--- src/rtl/pll_seq_pkg.sv ---
// Shared types for the PLL lock sequencer: state encoding,
// saturating-count width and its increment helper.
package pll_seq_pkg;

    localparam int SAT_W = 8;

    typedef enum logic [2:0] {
        ST_RESET  = 3'd0,
        ST_WAIT   = 3'd1,
        ST_STABLE = 3'd2,
        ST_RUN    = 3'd3,
        ST_FAULT  = 3'd4
    } state_e;

    function automatic logic [SAT_W-1:0] sat_inc(input logic [SAT_W-1:0] v);
        return (&v) ? v : v + SAT_W'(1);
    endfunction

endpackage

--- src/rtl/pll_lock_sequencer_sync_2ff.sv ---
// Generic two-flop synchroniser with async active-low reset
// and a selectable reset value.
module sync_2ff #(
    parameter logic RST_VAL = 1'b0
) (
    input  logic clock,
    input  logic reset_n,
    input  logic d_i,
    output logic q_o
);

    logic meta_q;
    logic sync_q;

    always_ff @(posedge clock or negedge reset_n) begin
        if (!reset_n) begin
            meta_q <= RST_VAL;
            sync_q <= RST_VAL;
        end else begin
            meta_q <= d_i;
            sync_q <= meta_q;
        end
    end

    assign q_o = sync_q;

endmodule

--- src/rtl/pll_lock_sequencer.sv ---
// PLL reset/lock qualification sequencer on the reference clock.
// Optional lock-loss counter: define PLL_SEQ_LOSS_COUNT_EN.
module pll_lock_sequencer
    import pll_seq_pkg::*;
#(
    parameter int RESET_CYCLES = 16,
    parameter int LOCK_STABLE  = 1024,
    parameter int LOCK_TIMEOUT = 65536,
    parameter int MAX_RETRIES  = 0
) (
    input  logic             clock,
    input  logic             reset_n,
    input  logic             pll_lock_i,
    output logic             pll_reset_o,
    output logic             sys_rst_no,
    output logic             locked_o,
    output logic             fault_o,
    output logic [SAT_W-1:0] retries_o,
    output logic [SAT_W-1:0] loss_count_o
);

    localparam int MAX_AB  = (RESET_CYCLES > LOCK_STABLE) ? RESET_CYCLES : LOCK_STABLE;
    localparam int MAX_CNT = (MAX_AB > LOCK_TIMEOUT) ? MAX_AB : LOCK_TIMEOUT;
    localparam int CNT_W   = $clog2(MAX_CNT) + 1;
    localparam logic [CNT_W-1:0] RST_LAST = CNT_W'(RESET_CYCLES - 1);
    localparam logic [CNT_W-1:0] TMO_LAST = CNT_W'(LOCK_TIMEOUT - 1);
    localparam logic [CNT_W-1:0] STB_DONE = CNT_W'(LOCK_STABLE);
    localparam bit FAST_QUAL = (LOCK_STABLE == 1);

    state_e           state_q, state_d;
    logic [CNT_W-1:0] timer_q, timer_d;
    logic [CNT_W-1:0] stable_q, stable_d;
    logic [SAT_W-1:0] retries_q, retries_d;
    logic             pll_reset_q, pll_reset_d;
    logic             sys_rst_n_q, sys_rst_n_d;
    logic             locked_q, locked_d;
    logic             fault_q, fault_d;
    logic             lock_s;
    logic             fail;

    sync_2ff #(.RST_VAL(1'b0)) u_lock_sync (
        .clock   (clock),
        .reset_n (reset_n),
        .d_i     (pll_lock_i),
        .q_o     (lock_s)
    );

    always_comb begin
        state_d   = state_q;
        timer_d   = timer_q;
        stable_d  = stable_q;
        retries_d = retries_q;
        fail      = 1'b0;
        unique case (state_q)
            ST_RESET: begin
                if (timer_q == RST_LAST) begin
                    state_d = ST_WAIT;
                    timer_d = '0;
                end else begin
                    timer_d = timer_q + CNT_W'(1);
                end
            end
            ST_WAIT: begin
                timer_d = timer_q + CNT_W'(1);
                if (lock_s && FAST_QUAL) begin
                    state_d = ST_RUN;
                end else if (timer_q == TMO_LAST) begin
                    fail = 1'b1;
                end else if (lock_s) begin
                    state_d  = ST_STABLE;
                    stable_d = CNT_W'(1);
                end
            end
            ST_STABLE: begin
                timer_d = timer_q + CNT_W'(1);
                if (lock_s) begin
                    stable_d = stable_q + CNT_W'(1);
                    // qualification beats a same-cycle timeout
                    if (stable_d == STB_DONE) begin
                        state_d = ST_RUN;
                    end else if (timer_q == TMO_LAST) begin
                        fail = 1'b1;
                    end
                end else begin
                    stable_d = '0;
                    if (timer_q == TMO_LAST) begin
                        fail = 1'b1;
                    end else begin
                        state_d = ST_WAIT;
                    end
                end
            end
            ST_RUN: begin
                if (!lock_s) begin
                    state_d = ST_RESET;
                    timer_d = '0;
                end
            end
            ST_FAULT: begin
            end
            default: begin
                state_d = ST_RESET;
                timer_d = '0;
            end
        endcase

        if (fail) begin
            retries_d = sat_inc(retries_q);
            timer_d   = '0;
            stable_d  = '0;
            if (MAX_RETRIES != 0 && int'(retries_d) == MAX_RETRIES) begin
                state_d = ST_FAULT;
            end else begin
                state_d = ST_RESET;
            end
        end

        pll_reset_d = (state_d == ST_RESET) || (state_d == ST_FAULT);
        sys_rst_n_d = (state_d == ST_RUN);
        locked_d    = (state_d == ST_RUN);
        fault_d     = (state_d == ST_FAULT);
    end

    always_ff @(posedge clock or negedge reset_n) begin
        if (!reset_n) begin
            state_q     <= ST_RESET;
            timer_q     <= '0;
            stable_q    <= '0;
            retries_q   <= '0;
            pll_reset_q <= 1'b1;
            sys_rst_n_q <= 1'b0;
            locked_q    <= 1'b0;
            fault_q     <= 1'b0;
        end else begin
            state_q     <= state_d;
            timer_q     <= timer_d;
            stable_q    <= stable_d;
            retries_q   <= retries_d;
            pll_reset_q <= pll_reset_d;
            sys_rst_n_q <= sys_rst_n_d;
            locked_q    <= locked_d;
            fault_q     <= fault_d;
        end
    end

`ifdef PLL_SEQ_LOSS_COUNT_EN
    logic             lost;
    logic [SAT_W-1:0] loss_q, loss_d;

    assign lost = (state_q == ST_RUN) && !lock_s;

    always_comb begin
        loss_d = loss_q;
        if (lost) begin
            loss_d = sat_inc(loss_q);
        end
    end

    always_ff @(posedge clock or negedge reset_n) begin
        if (!reset_n) begin
            loss_q <= '0;
        end else begin
            loss_q <= loss_d;
        end
    end

    assign loss_count_o = loss_q;
`else
    assign loss_count_o = '0;
`endif

    assign pll_reset_o = pll_reset_q;
    assign sys_rst_no  = sys_rst_n_q;
    assign locked_o    = locked_q;
    assign fault_o     = fault_q;
    assign retries_o   = retries_q;

endmodule

--- config.mk ---
export PLATFORM = asap7
export DESIGN_NAME = pll_lock_sequencer
export DESIGN_NICKNAME = d
export VERILOG_FILES = /design/src/rtl/pll_seq_pkg.sv /design/src/rtl/pll_lock_sequencer_sync_2ff.sv /design/src/rtl/pll_lock_sequencer.sv
export SDC_FILE = /design/constraint.sdc
export NUM_CORES = 1
export LEC_CHECK = 0
export BUFFER_PORTS_ARGS = -buffer_cell BUFx3_ASAP7_75t_R
export CELL_PAD_IN_SITES_DETAIL_PLACEMENT = 1
export CELL_PAD_IN_SITES_GLOBAL_PLACEMENT = 2
export CORE_MARGIN = 1
export CORE_UTILIZATION = 44
export CORNER = TC
export DETAILED_ROUTE_END_ITERATION = 6
export PLACE_DENSITY = 0.95
export SLEW_MARGIN = 20
export SYNTH_ARGS = -nofsm -noshare
export SYNTH_HDL_FRONTEND = slang
export SYNTH_SLANG_ARGS = --single-unit
--- constraint.sdc ---
# times in ps, capacitances in fF
create_clock -name clock -period 720 [get_ports clock]
set_clock_uncertainty 10 [all_clocks]
set_input_delay 144 -clock clock [delete_from_list [all_inputs] [get_ports clock]]
set_output_delay 144 -clock clock [all_outputs]
set_load 1 [all_outputs]
# [After elaboration in Yosys (flattened, before gate mapping)]
# Index checks and enable logic that the tools add are counted.
[op_classes] n_addsub=3 n_eq_ne=13 mux=22 bitwise_logic=1 reduce_logical=9
[ops] op="$mux 17" count=7
[ops] op="$pmux 17 s4" count=1
[ops] op="$add 17x1->17 const B" count=2
[ops] op="$pmux 17 s2" count=1
[ops] op="$mux 3" count=8
[ops] op="$eq 17x11->1 const B" count=1
[ops] op="$eq 17x16->1 const B" count=1
[ops] op="$eq 17x4->1 const B" count=1
[ops] op="$pmux 3 s5" count=1
[ops] op="$eq 3x2->1 const B" count=3
[ops] op="$add 8x1->8 const B" count=1
[ops] op="$reduce_and 8->1" count=1
[ops] op="$eq 3x3->1 const B" count=2
[ops] op="$logic_not 3->1" count=2
[ops] op="$ne 3x3->1 const B" count=2
[ops] op="$reduce_and 2->1" count=2
[ops] op="$eq 3x1->1 const B" count=1
[ops] op="$mux 1" count=3
[ops] op="$ne 3x2->1 const B" count=1
[ops] op="$reduce_and 3->1" count=1
[ops] op="$reduce_bool 3->1" count=1
[ops] op="$ne 2x2->1 const B" count=1
[ops] op="$pmux 1 s2" count=1
[ops] op="$reduce_or 2->1" count=1
[ops] op="2 further kinds" count=2
[word_totals] regBits=50 output_inout_bits=20

# [Logic depth before layout (Yosys ltp)]
# Gate-level depths: netlist of the first run.
[depth] ltp_word=8 mapped_depth=10

# [By module]
# From an unflattened synthesis of the first run, not the netlist that was laid out.
[unflattened] cells_unflattened=302 area_unflattened_um2=43.478
[modules_own_cells] mod="pll_lock_sequencer" n_inst=1 cells_each=297 area_each_um2=42.530 seq_area_each_um2=17.817
[modules_own_cells] mod="sync_2ff" n_inst=1 cells_each=5 area_each_um2=0.948 seq_area_each_um2=0.758

# [Least setup slack after synthesis of the first run]
# Ideal clock, no wire load.
[synth_path] kind="register to register" startpoint="register timer_q[0]" endpoint="register retries_q[6] (netlist: retries_o[6])" t_arrival_ps=397.4 path_slack_ps=285.2 stages_incl_launch_ff=9 n_path_buf=1 period_less_slack_ps=434.8 cell_sequence="DFFASRHQNx1 -> OR4x2 -> OR5x1 -> OR5x1 -> OR5x1 -> AO21x2 -> BUFx6f -> OR3x1 -> AOI22x1"
[synth_via] elab_chain_cells=6
[synth_rtl] item="from (decl)" line="pll_lock_sequencer.sv:31" rtl="logic [CNT_W-1:0] timer_q, timer_d;"
[synth_rtl] item="from (signal assigned)" line="pll_lock_sequencer.sv:136" rtl="timer_q <= timer_d;"
[synth_rtl] item="$eq 17x16->1 *" line="pll_lock_sequencer.sv:67, pll_lock_sequencer.sv:81, pll_lock_sequencer.sv:86"
[synth_rtl] item="$mux 1 *" line="pll_lock_sequencer.sv:67, pll_lock_sequencer.sv:81, pll_lock_sequencer.sv:86"
[synth_rtl] item="$mux 1" line="pll_lock_sequencer.sv:79" rtl="if (stable_d == STB_DONE) begin"
[synth_rtl] item="$mux 1" line="pll_lock_sequencer.sv:76" rtl="if (lock_s) begin"
[synth_rtl] item="$pmux 1 s2 *" line="pll_lock_sequencer.sv:54" rtl="unique case (state_q)"
[synth_rtl] item="$reduce_and 2->1 (no source line) *"
[synth_rtl] item="to (signal assigned)" line="pll_lock_sequencer.sv:138" rtl="retries_q <= retries_d;"
[synth_rtl] item="to (decl)" line="pll_lock_sequencer.sv:33" rtl="logic [SAT_W-1:0] retries_q, retries_d;"
# Every way passes the cells marked *; elsewhere a longest branch is shown, timed or not.
# A chain may end at the register's enable or synchronous reset.

# [Worst setup path in the final report of the first run]
[layout_path] startpoint="register timer_q[0]" endpoint="register retries_q[4] (netlist: retries_o[4])"
# Same word-level chain as after synthesis.

==> results of run 1 <==
## logic make-up (layout without fill, tap and decap cells)
| kind of cell | after synthesis | after routing |
|---|---|---|
| flops | 49 | 49 |
| compound gates | 61 | 61 |
| simple gates | 107 | 107 |
| buf+inv | 53 | 56 |
| other cells | 2 | 57 |
| xor+xnor | 13 | 13 |
## worst max-delay path: cells and delay by family, from the launching register on
family                    cells  cell delay [ps]
xor gates and xnor gates      1               13
AOI/OAI and AO/OA             1               47
DFF                           1               83
and+or+nand+nor               5              292
## registers in the layout, summed over array words and instances (netlist names)
signal and flops:
pll_reset_o 1, state_q 2, timer_q 17, locked_o 1, u_lock_sync.meta_q 1, u_lock_sync.q_o 1
fault_o 1, retries_o 8, stable_q 17
## metrics by stage
step	worst slack, ps	total power [mW]
6_report	251.4	0.1799
5_1_grt	237.7	0.1882
4_1_cts	253.8	0.1813
3_5_place_dp	260.3	0.1434
3_3_place_gp	267.5	0.1419
2_1_floorplan	285.2	0.1349
## area by class of cell
cell class,count,area (sq um),area share
multi-input combinational,181,19.04,0.4179
tie,57,2.493,0.05472
clock buffer,7,0.6124,0.01344
tap,70,2.041,0.04480
inverter,34,1.502,0.03296
clock inverter,1,0.07290,0.001600
timing repair buffer,14,1.225,0.02688
sequential,49,18.57,0.4077
## power groups by stage
stage / Sequential, mW / Clock (mW) / Combinational (mW)
floorplan: 0.0759 / 0 / 0.0589
global placement: 0.0787 / 0 / 0.0632
detailed placement: 0.0791 / 0 / 0.0643
CTS: 0.0769 / 0.0397 / 0.0646
global route: 0.0781 / 0.0419 / 0.0683
finish: 0.0769 / 0.0388 / 0.0642
## how the worst min path moves through the flow
stage                                 start                         to  slack (ps)  depth (start not counted)
5_1_grt        u_lock_sync.meta_q$_DFF_PN0_  u_lock_sync.q_o$_DFF_PN0_          39                          1
3_5_place_dp   u_lock_sync.meta_q$_DFF_PN0_  u_lock_sync.q_o$_DFF_PN0_          37                          1
2_1_floorplan  u_lock_sync.meta_q$_DFF_PN0_  u_lock_sync.q_o$_DFF_PN0_          37                          1
4_1_cts        u_lock_sync.meta_q$_DFF_PN0_  u_lock_sync.q_o$_DFF_PN0_          35                          1
6_report       u_lock_sync.meta_q$_DFF_PN0_  u_lock_sync.q_o$_DFF_PN0_          35                          1
3_3_place_gp   u_lock_sync.meta_q$_DFF_PN0_  u_lock_sync.q_o$_DFF_PN0_          37                          1
## layer usage
| layer | wire length [microns] | part of all wire | up-vias | GRT usage |
|---|---|---|---|---|
| M7 | 0 | 0 | - | 0 |
| M6 | 0 | 0 | 0 | 0 |
| M5 | 15 | 0.021 | 0 | 0.01500 |
| M4 | 51 | 0.070 | 16 | 0.01508 |
| M3 | 370 | 0.51 | 137 | 0.1402 |
| M2 | 290 | 0.40 | 1607 | 0.1615 |
| M1 | - | - | 1035 | - |
## cells in the final DEF (no fill, tap or decap), drive strengths merged
cell type  instances
NAND2             13
OAI22              2
AO31               1
OR2               13
AND2               9
OR3               22
AOI21              3
AND5               1
OA211              3
AO21              16
DFFASRHQN         49
TIELO              8
AND3              17
AO32               9
XNOR2              9
XOR2               4
OR4               12
AOI22              2
INV               35
TIEHI             49
OR5                5
NOR2              11
AOI221             2
AO22               2
OAI21             14
BUF               21
AND4               4
OA21               6
AOI211             1
==> metrics.txt, run 1 <==
drt wl/cell 1.760 microns; Req. time, crit path about 750 ps; Hold WS around 35 ps; Die Span X about 12 microns; cell row count 35; clk root buf BUFx2; drt total wl 727 microns; Crit path arrival time about 500 ps; Worst Max-Slew Pin Slew around 150 ps; Worst Setup Start Kind flip-flop; Distinct cells, synth 36; GR Overflow Total 0; final non-filler cell total 413; CP dominant cell by count OR5x1; Ys Warns 1; Sw Pwr 0.07231 mW; Crit Reg-Reg Endpoint retries_o[4]$_DFFE_PN0P_; # diodes 0; Antenna Nets Post-Route 0; CTS Buf Count 5; Worst Setup EP retries_o[4]$_DFFE_PN0P_; final core occ 0.5044; flop2flop setup slack 251 ps; P per Cell Area 3949 nW/um^2; DR pass1 iterations 2; CTS hold repair buffers 0; Seq pwr share 0.427; Clk network pwr share 0.216; Peak VDD IR 1173 uV; FFs w/ async S/R, synth 1.000; CTS tree done; LEAKAGE 31.82 nW; Setup TNS 0 ps; Cells after DPL 405; Vias 2795; switching fraction of total power 0.4019; Syn Area/Cell 0.1428 sq um; synth top area cells DFFASRHQNx1, OR3x1, OAI21x1; gpl congestion 0.5293; clk buf depth 2; Die Height 11.62 microns; crit path launch timer_q[0]$_DFFE_PN0P_; max_cap viols 0; share of cells above drive strength 1 0.2012; fillcell total 620; IO Port Bufs 14; Cells after Synth 285; area leader, netlist DFFASRHQNx1; Crit Path Class reg2reg; Max H-tree Level 2; first-pass GRT wire length around 1200 microns; main flop type after synthesis DFFASRHQNx1; Clk pin slew, worst setup/hold paths between 40 and 50 ps; number of global-route vias before repair 2644; area of the core 90.32 sq um; worst hold path class reg2reg; io pins 23; Area Overhead vs Synth 11.93%; Nets approximately 350; Post-synth top cells DFFASRHQNx1, INVx1, OR3x1; FF+latch count, synth 49; crit-path cells OR4x2 > OR5x1 > OR5x1 > OR5x1 > AO21x2 > OR4x2 > XNOR2x1; Critical-path top delay cell DFFASRHQNx1; fmax approximately 2100 MHz; worst r2r path cells 7; sequential element share of the synthesized area 0.4563; DP Area 44.88 sq um; insertion delay to the later sink of the worst-skew pair 58 ps; endpoints failing setup 0; max-slew violations 0; Power Internal between 0.1 and 0.15 mW; Total Routing Usage GR 0.06810; Iter 0 DRT Violations 79; CP Max Fanout 15; Critical Path Max Stage Delay about 83 ps; final count of hold timing violations 0; # Post-CTS Setup Buffers 0; dpl hpwl 527.7 microns; Rel. slew slack 0.5189; most frequent cell after synthesis DFFASRHQNx1; Logic pwr share 0.357; Crit. End Element flip-flop; largest net degree at the start of global routing 50; Die ar. 135.0 sq um; status finished clean; CTS resizes 0; r2r startpoint timer_q[0]$_DFFE_PN0P_; largest family of logic cells by synthesized area simple AND/OR/NAND/NOR gates; post-synthesis xor/xnor area fraction 0.05229; Adder-Cell Fraction of Synth Area 0; Vias/cell 6.768; fin crit share 0.6509; area fraction of the dominant cell type after synthesis 0.4563; Initial Utilization 0.4507; CTS Sinks 49; simple-gate share of the synthesized area 0.2418; synthesized area between 40 and 50 sq um; final instance area 45.56 sq um; DRC Markers 0; Final min period 468.7 ps; post-synthesis compound-gate area fraction 0.1737; unrepaired setup endpoints after global routing no
Power figures use the tool's default switching activity.
==> run 2: changes to the inputs <==
Settings changed: ABC_AREA from default to 1, CORE_UTILIZATION 44 to 37, PLACE_DENSITY 0.95 to 0.88.
Clock period 720 ps to 381 ps, I/O delays scaled along.
==> metrics.txt, run 2 <==
status finished clean; routed wl M3 526 microns; drt total wl 1044 microns; final instance area 66.56 sq um; largest net degree at the start of global routing 50; clk buf depth 2; worst hold path class in2reg; Worst Max-Slew Pin Slew 158.4 ps; final non-filler cell total approximately 630; Rel. slew slack 0.5049; CTS Buf Count 5; Max H-tree Level 2; Critical Path Max Stage Delay between 80 and 90 ps; Cells after DPL 597; Req. time, crit path 416 ps; worst r2r path cells 13; drt wl/cell 1.665 microns; crit-path cells NOR2x1 > NAND2x2 > NOR2x2 > NAND3x2 > NOR2x1 > INVx2 > NAND2x2 > NAND2x1 > NOR2x1 > AOI21x1 > BUFx6f > NAND3x1 > NAND2x1; first-pass GRT wire length between 1500 and 2000 microns; CTS Sinks 49; total power 0.4084 mW; CTS tree done; Vias 3753; CP Max Fanout 7; fin crit share 0.9833; gpl congestion around 0.53; Ys Warns 1; Initial Utilization 0.3812; hold depth 2; Crit Path Class reg2reg; endpoints failing setup 0; area of the core 144.3 sq um; IO Port Bufs 14; FF+latch count, synth 49; fillcell total 996; Nets 541; # diodes 0; clk root buf BUFx4; Final min period 374.6 ps; Peak VDD IR 2178 uV; main flop type after synthesis DFFASRHQNx1; Clk pin slew, worst setup/hold paths a little under 30 ps; io pins 23; Syn Area/Cell 0.1310 sq um; Crit path arrival time between 400 and 500 ps; DP Area 63.12 sq um; Distinct cells, synth 35; synth top area cells DFFASRHQNx1, NAND2x1, OAI21x1; leading cell type in the layout, fill and taps excluded BUFx3; Die Height 14.19 microns; FFs w/ async S/R, synth 1.000; fmax 2669 MHz; Buffers & Inverters on Critical Path 2; Critical Path Stages 13; share of cells above drive strength 1 0.2894; Post-synth top cells INVx1, NAND2x1, DFFASRHQNx1; DRC Markers 0; commonest cells after routing, fill and taps aside BUFx3, INVx1, NAND2x1, DFFASRHQNx1, TIEHIx1; Vias/cell ~6.0; Hold WS 17.01 ps; area fraction of the dominant cell type after synthesis 0.3376; synthesized area ~55 sq um; max_cap viols 0; Worst Setup Start Kind flip-flop; unrepaired setup endpoints after global routing yes; Total Routing Usage GR 0.06819; Die ar. just over 200 sq um; Antenna Nets Post-Route 0; CP top delay family simple AND/OR/NAND/NOR gates; number of global-route vias before repair 3613; final count of hold timing violations 0; Iter 0 DRT Violations 61; dpl hpwl 797.1 microns; LEAKAGE 58.59 nW; CP dominant cell by count NOR2x1; insertion delay to the later sink of the worst-skew pair 62 ps; Cells after Synth 420; area leader, netlist DFFASRHQNx1; sequential cell area 18.57 sq um; P per Cell Area 6136 nW/um^2; GR Overflow Total 0; sequential element share of the synthesized area 0.3376; multi-input logic area about 32 sq um; wire length on M4 53 microns; Die Span X 14.19 microns; Area Overhead vs Synth 20.96%; Critical-path top delay cell DFFASRHQNx1; WL M2 438 microns; Crit. End Element flip-flop; DR pass1 iterations 2; max-slew violations 0; cell row count 44
## run 2: cell type report
type                       count  share of cell area
tap                           88             0.03855
clock buffer                   6             0.01030
inverter                      64             0.04315
tie                           57             0.03746
sequential                    49              0.2791
multi-input combinational    287              0.4819
timing repair buffer          74              0.1032
clock inverter                 2            0.006353
## run 2: path summary, 6_finish.rpt
path                                              startpoint                           end  slack (ps)
worst max-delay path                 stable_q[6]$_DFFE_PN0P_      retries_o[1]$_DFFE_PN0P_           6
worst min-delay path                              pll_lock_i  u_lock_sync.meta_q$_DFF_PN0_          17
worst max register to register       stable_q[6]$_DFFE_PN0P_      retries_o[1]$_DFFE_PN0P_           6
worst min register to register  u_lock_sync.meta_q$_DFF_PN0_     u_lock_sync.q_o$_DFF_PN0_          36
max in group asynchronous                            reset_n         pll_reset_o$_DFF_PN1_         264
min in group asynchronous                            reset_n        timer_q[7]$_DFFE_PN0P_          24
## run 2: repair_timing
item | in CTS | in global routing
pin swaps | 3 | 19
hold buffers | 1 | 0
setup endpoints to repair | 26 | 44
hold endpoints to repair | 1 | 0
gates resized for setup | 0 | 5
setup buffers | 6 | 15
## run 2: kinds of logic (layout without fill, tap and decap cells)
family          count (synthesis)  in the layout  synth area share
buf+inv                        82            146           0.08214
compound gates                 81             81            0.1704
flops                          49             49            0.3376
simple gates                  181            181            0.3355
other cells                     2             57          0.001590
xor+xnor                       25             25           0.07287
## run 2: routing by layer
| layer | share of wire | global-route usage | vias up |
|---|---|---|---|
| M2 | 0.42 | 0.1627 | 2138 |
| M4 | 0.051 | 0.01704 | 24 |
| M6 | 0 | 0 | 0 |
| M3 | 0.50 | 0.1336 | 103 |
| M7 | 0 | 0 | - |
| M5 | 0.024 | 0.01903 | 0 |
| M1 | - | - | 1488 |
## run 2: metrics by stage
| step | setup WS [ps] | TNS (ps) | util |
|---|---|---|---|
| after floorplan | -6.378 | -97.18 | - |
| after global placement | -5.360 | -73.41 | 0.4373 |
| after detailed placement | -8.021 | -125.5 | 0.4373 |
| after CTS | 2.589 | 0 | 0.4503 |
| after global routing | -10.32 | -226.8 | 0.4611 |
| final | 6.360 | 0 | 0.4611 |
## run 2: report_power, final
group	internal [mW]	total [mW]	switching (mW)
Sequential	0.117	0.131	0.0138
Clock	0.0363	0.0921	0.0558
Combinational	0.0751	0.185	0.110
==> run 3: changes to the inputs <==
Settings changed: CORE_UTILIZATION 37 to 38, CTS_BUF_LIST from default to BUFx8_ASAP7_75t_R, PLACE_DENSITY 0.88 to 0.89.
==> metrics.txt, run 3 (synthesis results as in run 2) <==
status finished clean; Vias/cell 5.938; Logic pwr share 0.438; Final min period 378.5 ps; Crit Reg-Reg Endpoint stable_q[8]$_DFFE_PN0P_; Die ar. 196.9 sq um; CP Max Fanout 9; share of cells above drive strength 1 0.2955; # diodes 0; P per Cell Area 6499 nW/um^2; gpl congestion 0.5218; fillcell total 952; number of global-route vias before repair 3677; unrepaired setup endpoints after global routing yes; drt wl/cell 1.655 microns; final count of hold timing violations 0; r2r startpoint stable_q[6]$_DFFE_PN0P_; CTS tree done; fin crit share 0.9934; worst r2r path cells 12; Seq pwr share 0.303; Clk pin slew, worst setup/hold paths 20 ps; Setup TNS 0 ps; Req. time, crit path 403 ps; Power Internal 0.2535 mW; first-pass GRT wire length 1734 microns; hold path startpoint pll_lock_i; Crit Path Class reg2reg; max_cap viols 0; crit-path cells NOR2x1 > NAND2x1 > NOR2x2 > BUFx3 > AOI21x1 > OAI22x1 > NOR3x1 > NAND2x1 > OAI21x1 > NAND2x2 > BUFx6f > OAI21x1; Crit path arrival time 401 ps; LEAKAGE about 60 nW; Crit. End Element flip-flop; Total Routing Usage GR 0.06805; switching fraction of total power 0.4194; Critical-path top delay cell DFFASRHQNx1; Max H-tree Level 2; Iter 0 DRT Violations 77; cell row count 44; hold depth 1; Nets 540; insertion delay to the later sink of the worst-skew pair 51 ps; Critical Path Max Stage Delay 75 ps; endpoints failing setup 0; Clk network pwr share 0.259; max-slew violations 0; DRC Markers 0; Buffers & Inverters on Critical Path 2; area of the core around 140 sq um; Antenna Nets Post-Route 0; flop2flop setup slack between 2 and 3 ps; worst hold path class in2reg; largest net degree at the start of global routing 50; clk root buf BUFx8; final non-filler cell total about 630; Rel. slew slack 0.4945; Cells after DPL about 600; Hold Crit Endpoint u_lock_sync.meta_q$_DFF_PN0_; Die Height ~14 microns; dpl hpwl 805.4 microns; Peak VDD IR 2317 uV; CP top delay family simple AND/OR/NAND/NOR gates; Worst Setup Start Kind flip-flop; clk buf depth 2; DP Area 63.70 sq um; commonest cells after routing, fill and taps aside BUFx3, INVx1, NAND2x1, DFFASRHQNx1, TIEHIx1; total power about 0.44 mW; Area Overhead vs Synth 22.12%; leading cell type in the layout, fill and taps excluded BUFx3; CTS Sinks 49; Sw Pwr 0.1832 mW; drt total wl just over 1000 microns; CTS Buf Count 5; Initial Utilization 0.3864; GR Overflow Total 0; io pins 23; Die Span X 14.03 microns; Vias 3717; fmax 2642 MHz; final instance area 67.20 sq um; DR pass1 iterations 2; Worst Max-Slew Pin Slew 161.8 ps; IO Port Bufs 14
run 3: changes by cell type in the layout (fill, tap and decap cells not counted), sizes merged:
cell | previous run | this run
BUF | 80 | 79
run 3: what timing repair did:
action / in CTS / in global routing
endpoints found under the setup margin: 20 / 43
setup buffers: 4 / 11
hold buffers: 0 / 0
resized for setup: 0 / 11
pin swaps: 2 / 22
run 3: layer usage:
metal / vias to the layer above / track usage / routed length [microns]
M1: 1486 / - / -
M2: 2102 / 0.1506 / 414
M3: 108 / 0.1455 / 538
M4: 21 / 0.01830 / 67
M5: 0 / 0.01401 / 17
M6: 0 / 0 / 0
M7: - / 0 / 0
run 3: per-stage QoR:
step             util  hold WS [ps]  setup slack, ps
6_report       0.4718         13.24            2.520
5_1_grt        0.4718         10.85           -10.49
4_1_cts        0.4604         12.50           0.2669
3_5_place_dp   0.4473         37.27           -5.974
3_3_place_gp   0.4473         36.68           -4.027
2_1_floorplan       -         36.63           -6.378
run 3: cell type report:
cell class / count / area [sq um] / share of cell area
sequential: 49 / 18.57 / 0.2764
timing repair buffer: 73 / 6.969 / 0.1037
clock buffer: 6 / 1.050 / 0.01562
tie: 57 / 2.493 / 0.03710
clock inverter: 2 / 0.4082 / 0.006075
multi-input combinational: 287 / 32.25 / 0.4799
tap: 88 / 2.566 / 0.03819
inverter: 64 / 2.887 / 0.04296
run 3: worst max path at each step:
stage               depth (start not counted)                  endpoint  slack (ps)               startpoint
finish                                     12   stable_q[8]$_DFFE_PN0P_           3  stable_q[6]$_DFFE_PN0P_
detailed placement                         11    timer_q[5]$_DFFE_PN0P_          -6  stable_q[2]$_DFFE_PN0P_
CTS                                        13  retries_o[3]$_DFFE_PN0P_         0.3  stable_q[3]$_DFFE_PN0P_
global route                               14  retries_o[4]$_DFFE_PN0P_         -10  stable_q[6]$_DFFE_PN0P_
floorplan                                  12  stable_q[10]$_DFFE_PN0P_          -6  stable_q[0]$_DFFE_PN0P_
global placement                           12    timer_q[3]$_DFFE_PN0P_          -4  stable_q[5]$_DFFE_PN0P_
run 3: power groups by stage:
stage               Combinational [mW]  Clock (mW)  Sequential, mW
floorplan                        0.147           0           0.137
global placement                 0.169           0           0.135
detailed placement               0.172           0           0.135
CTS                              0.185       0.116           0.132
global route                     0.201       0.120           0.133
finish                           0.191       0.113           0.132
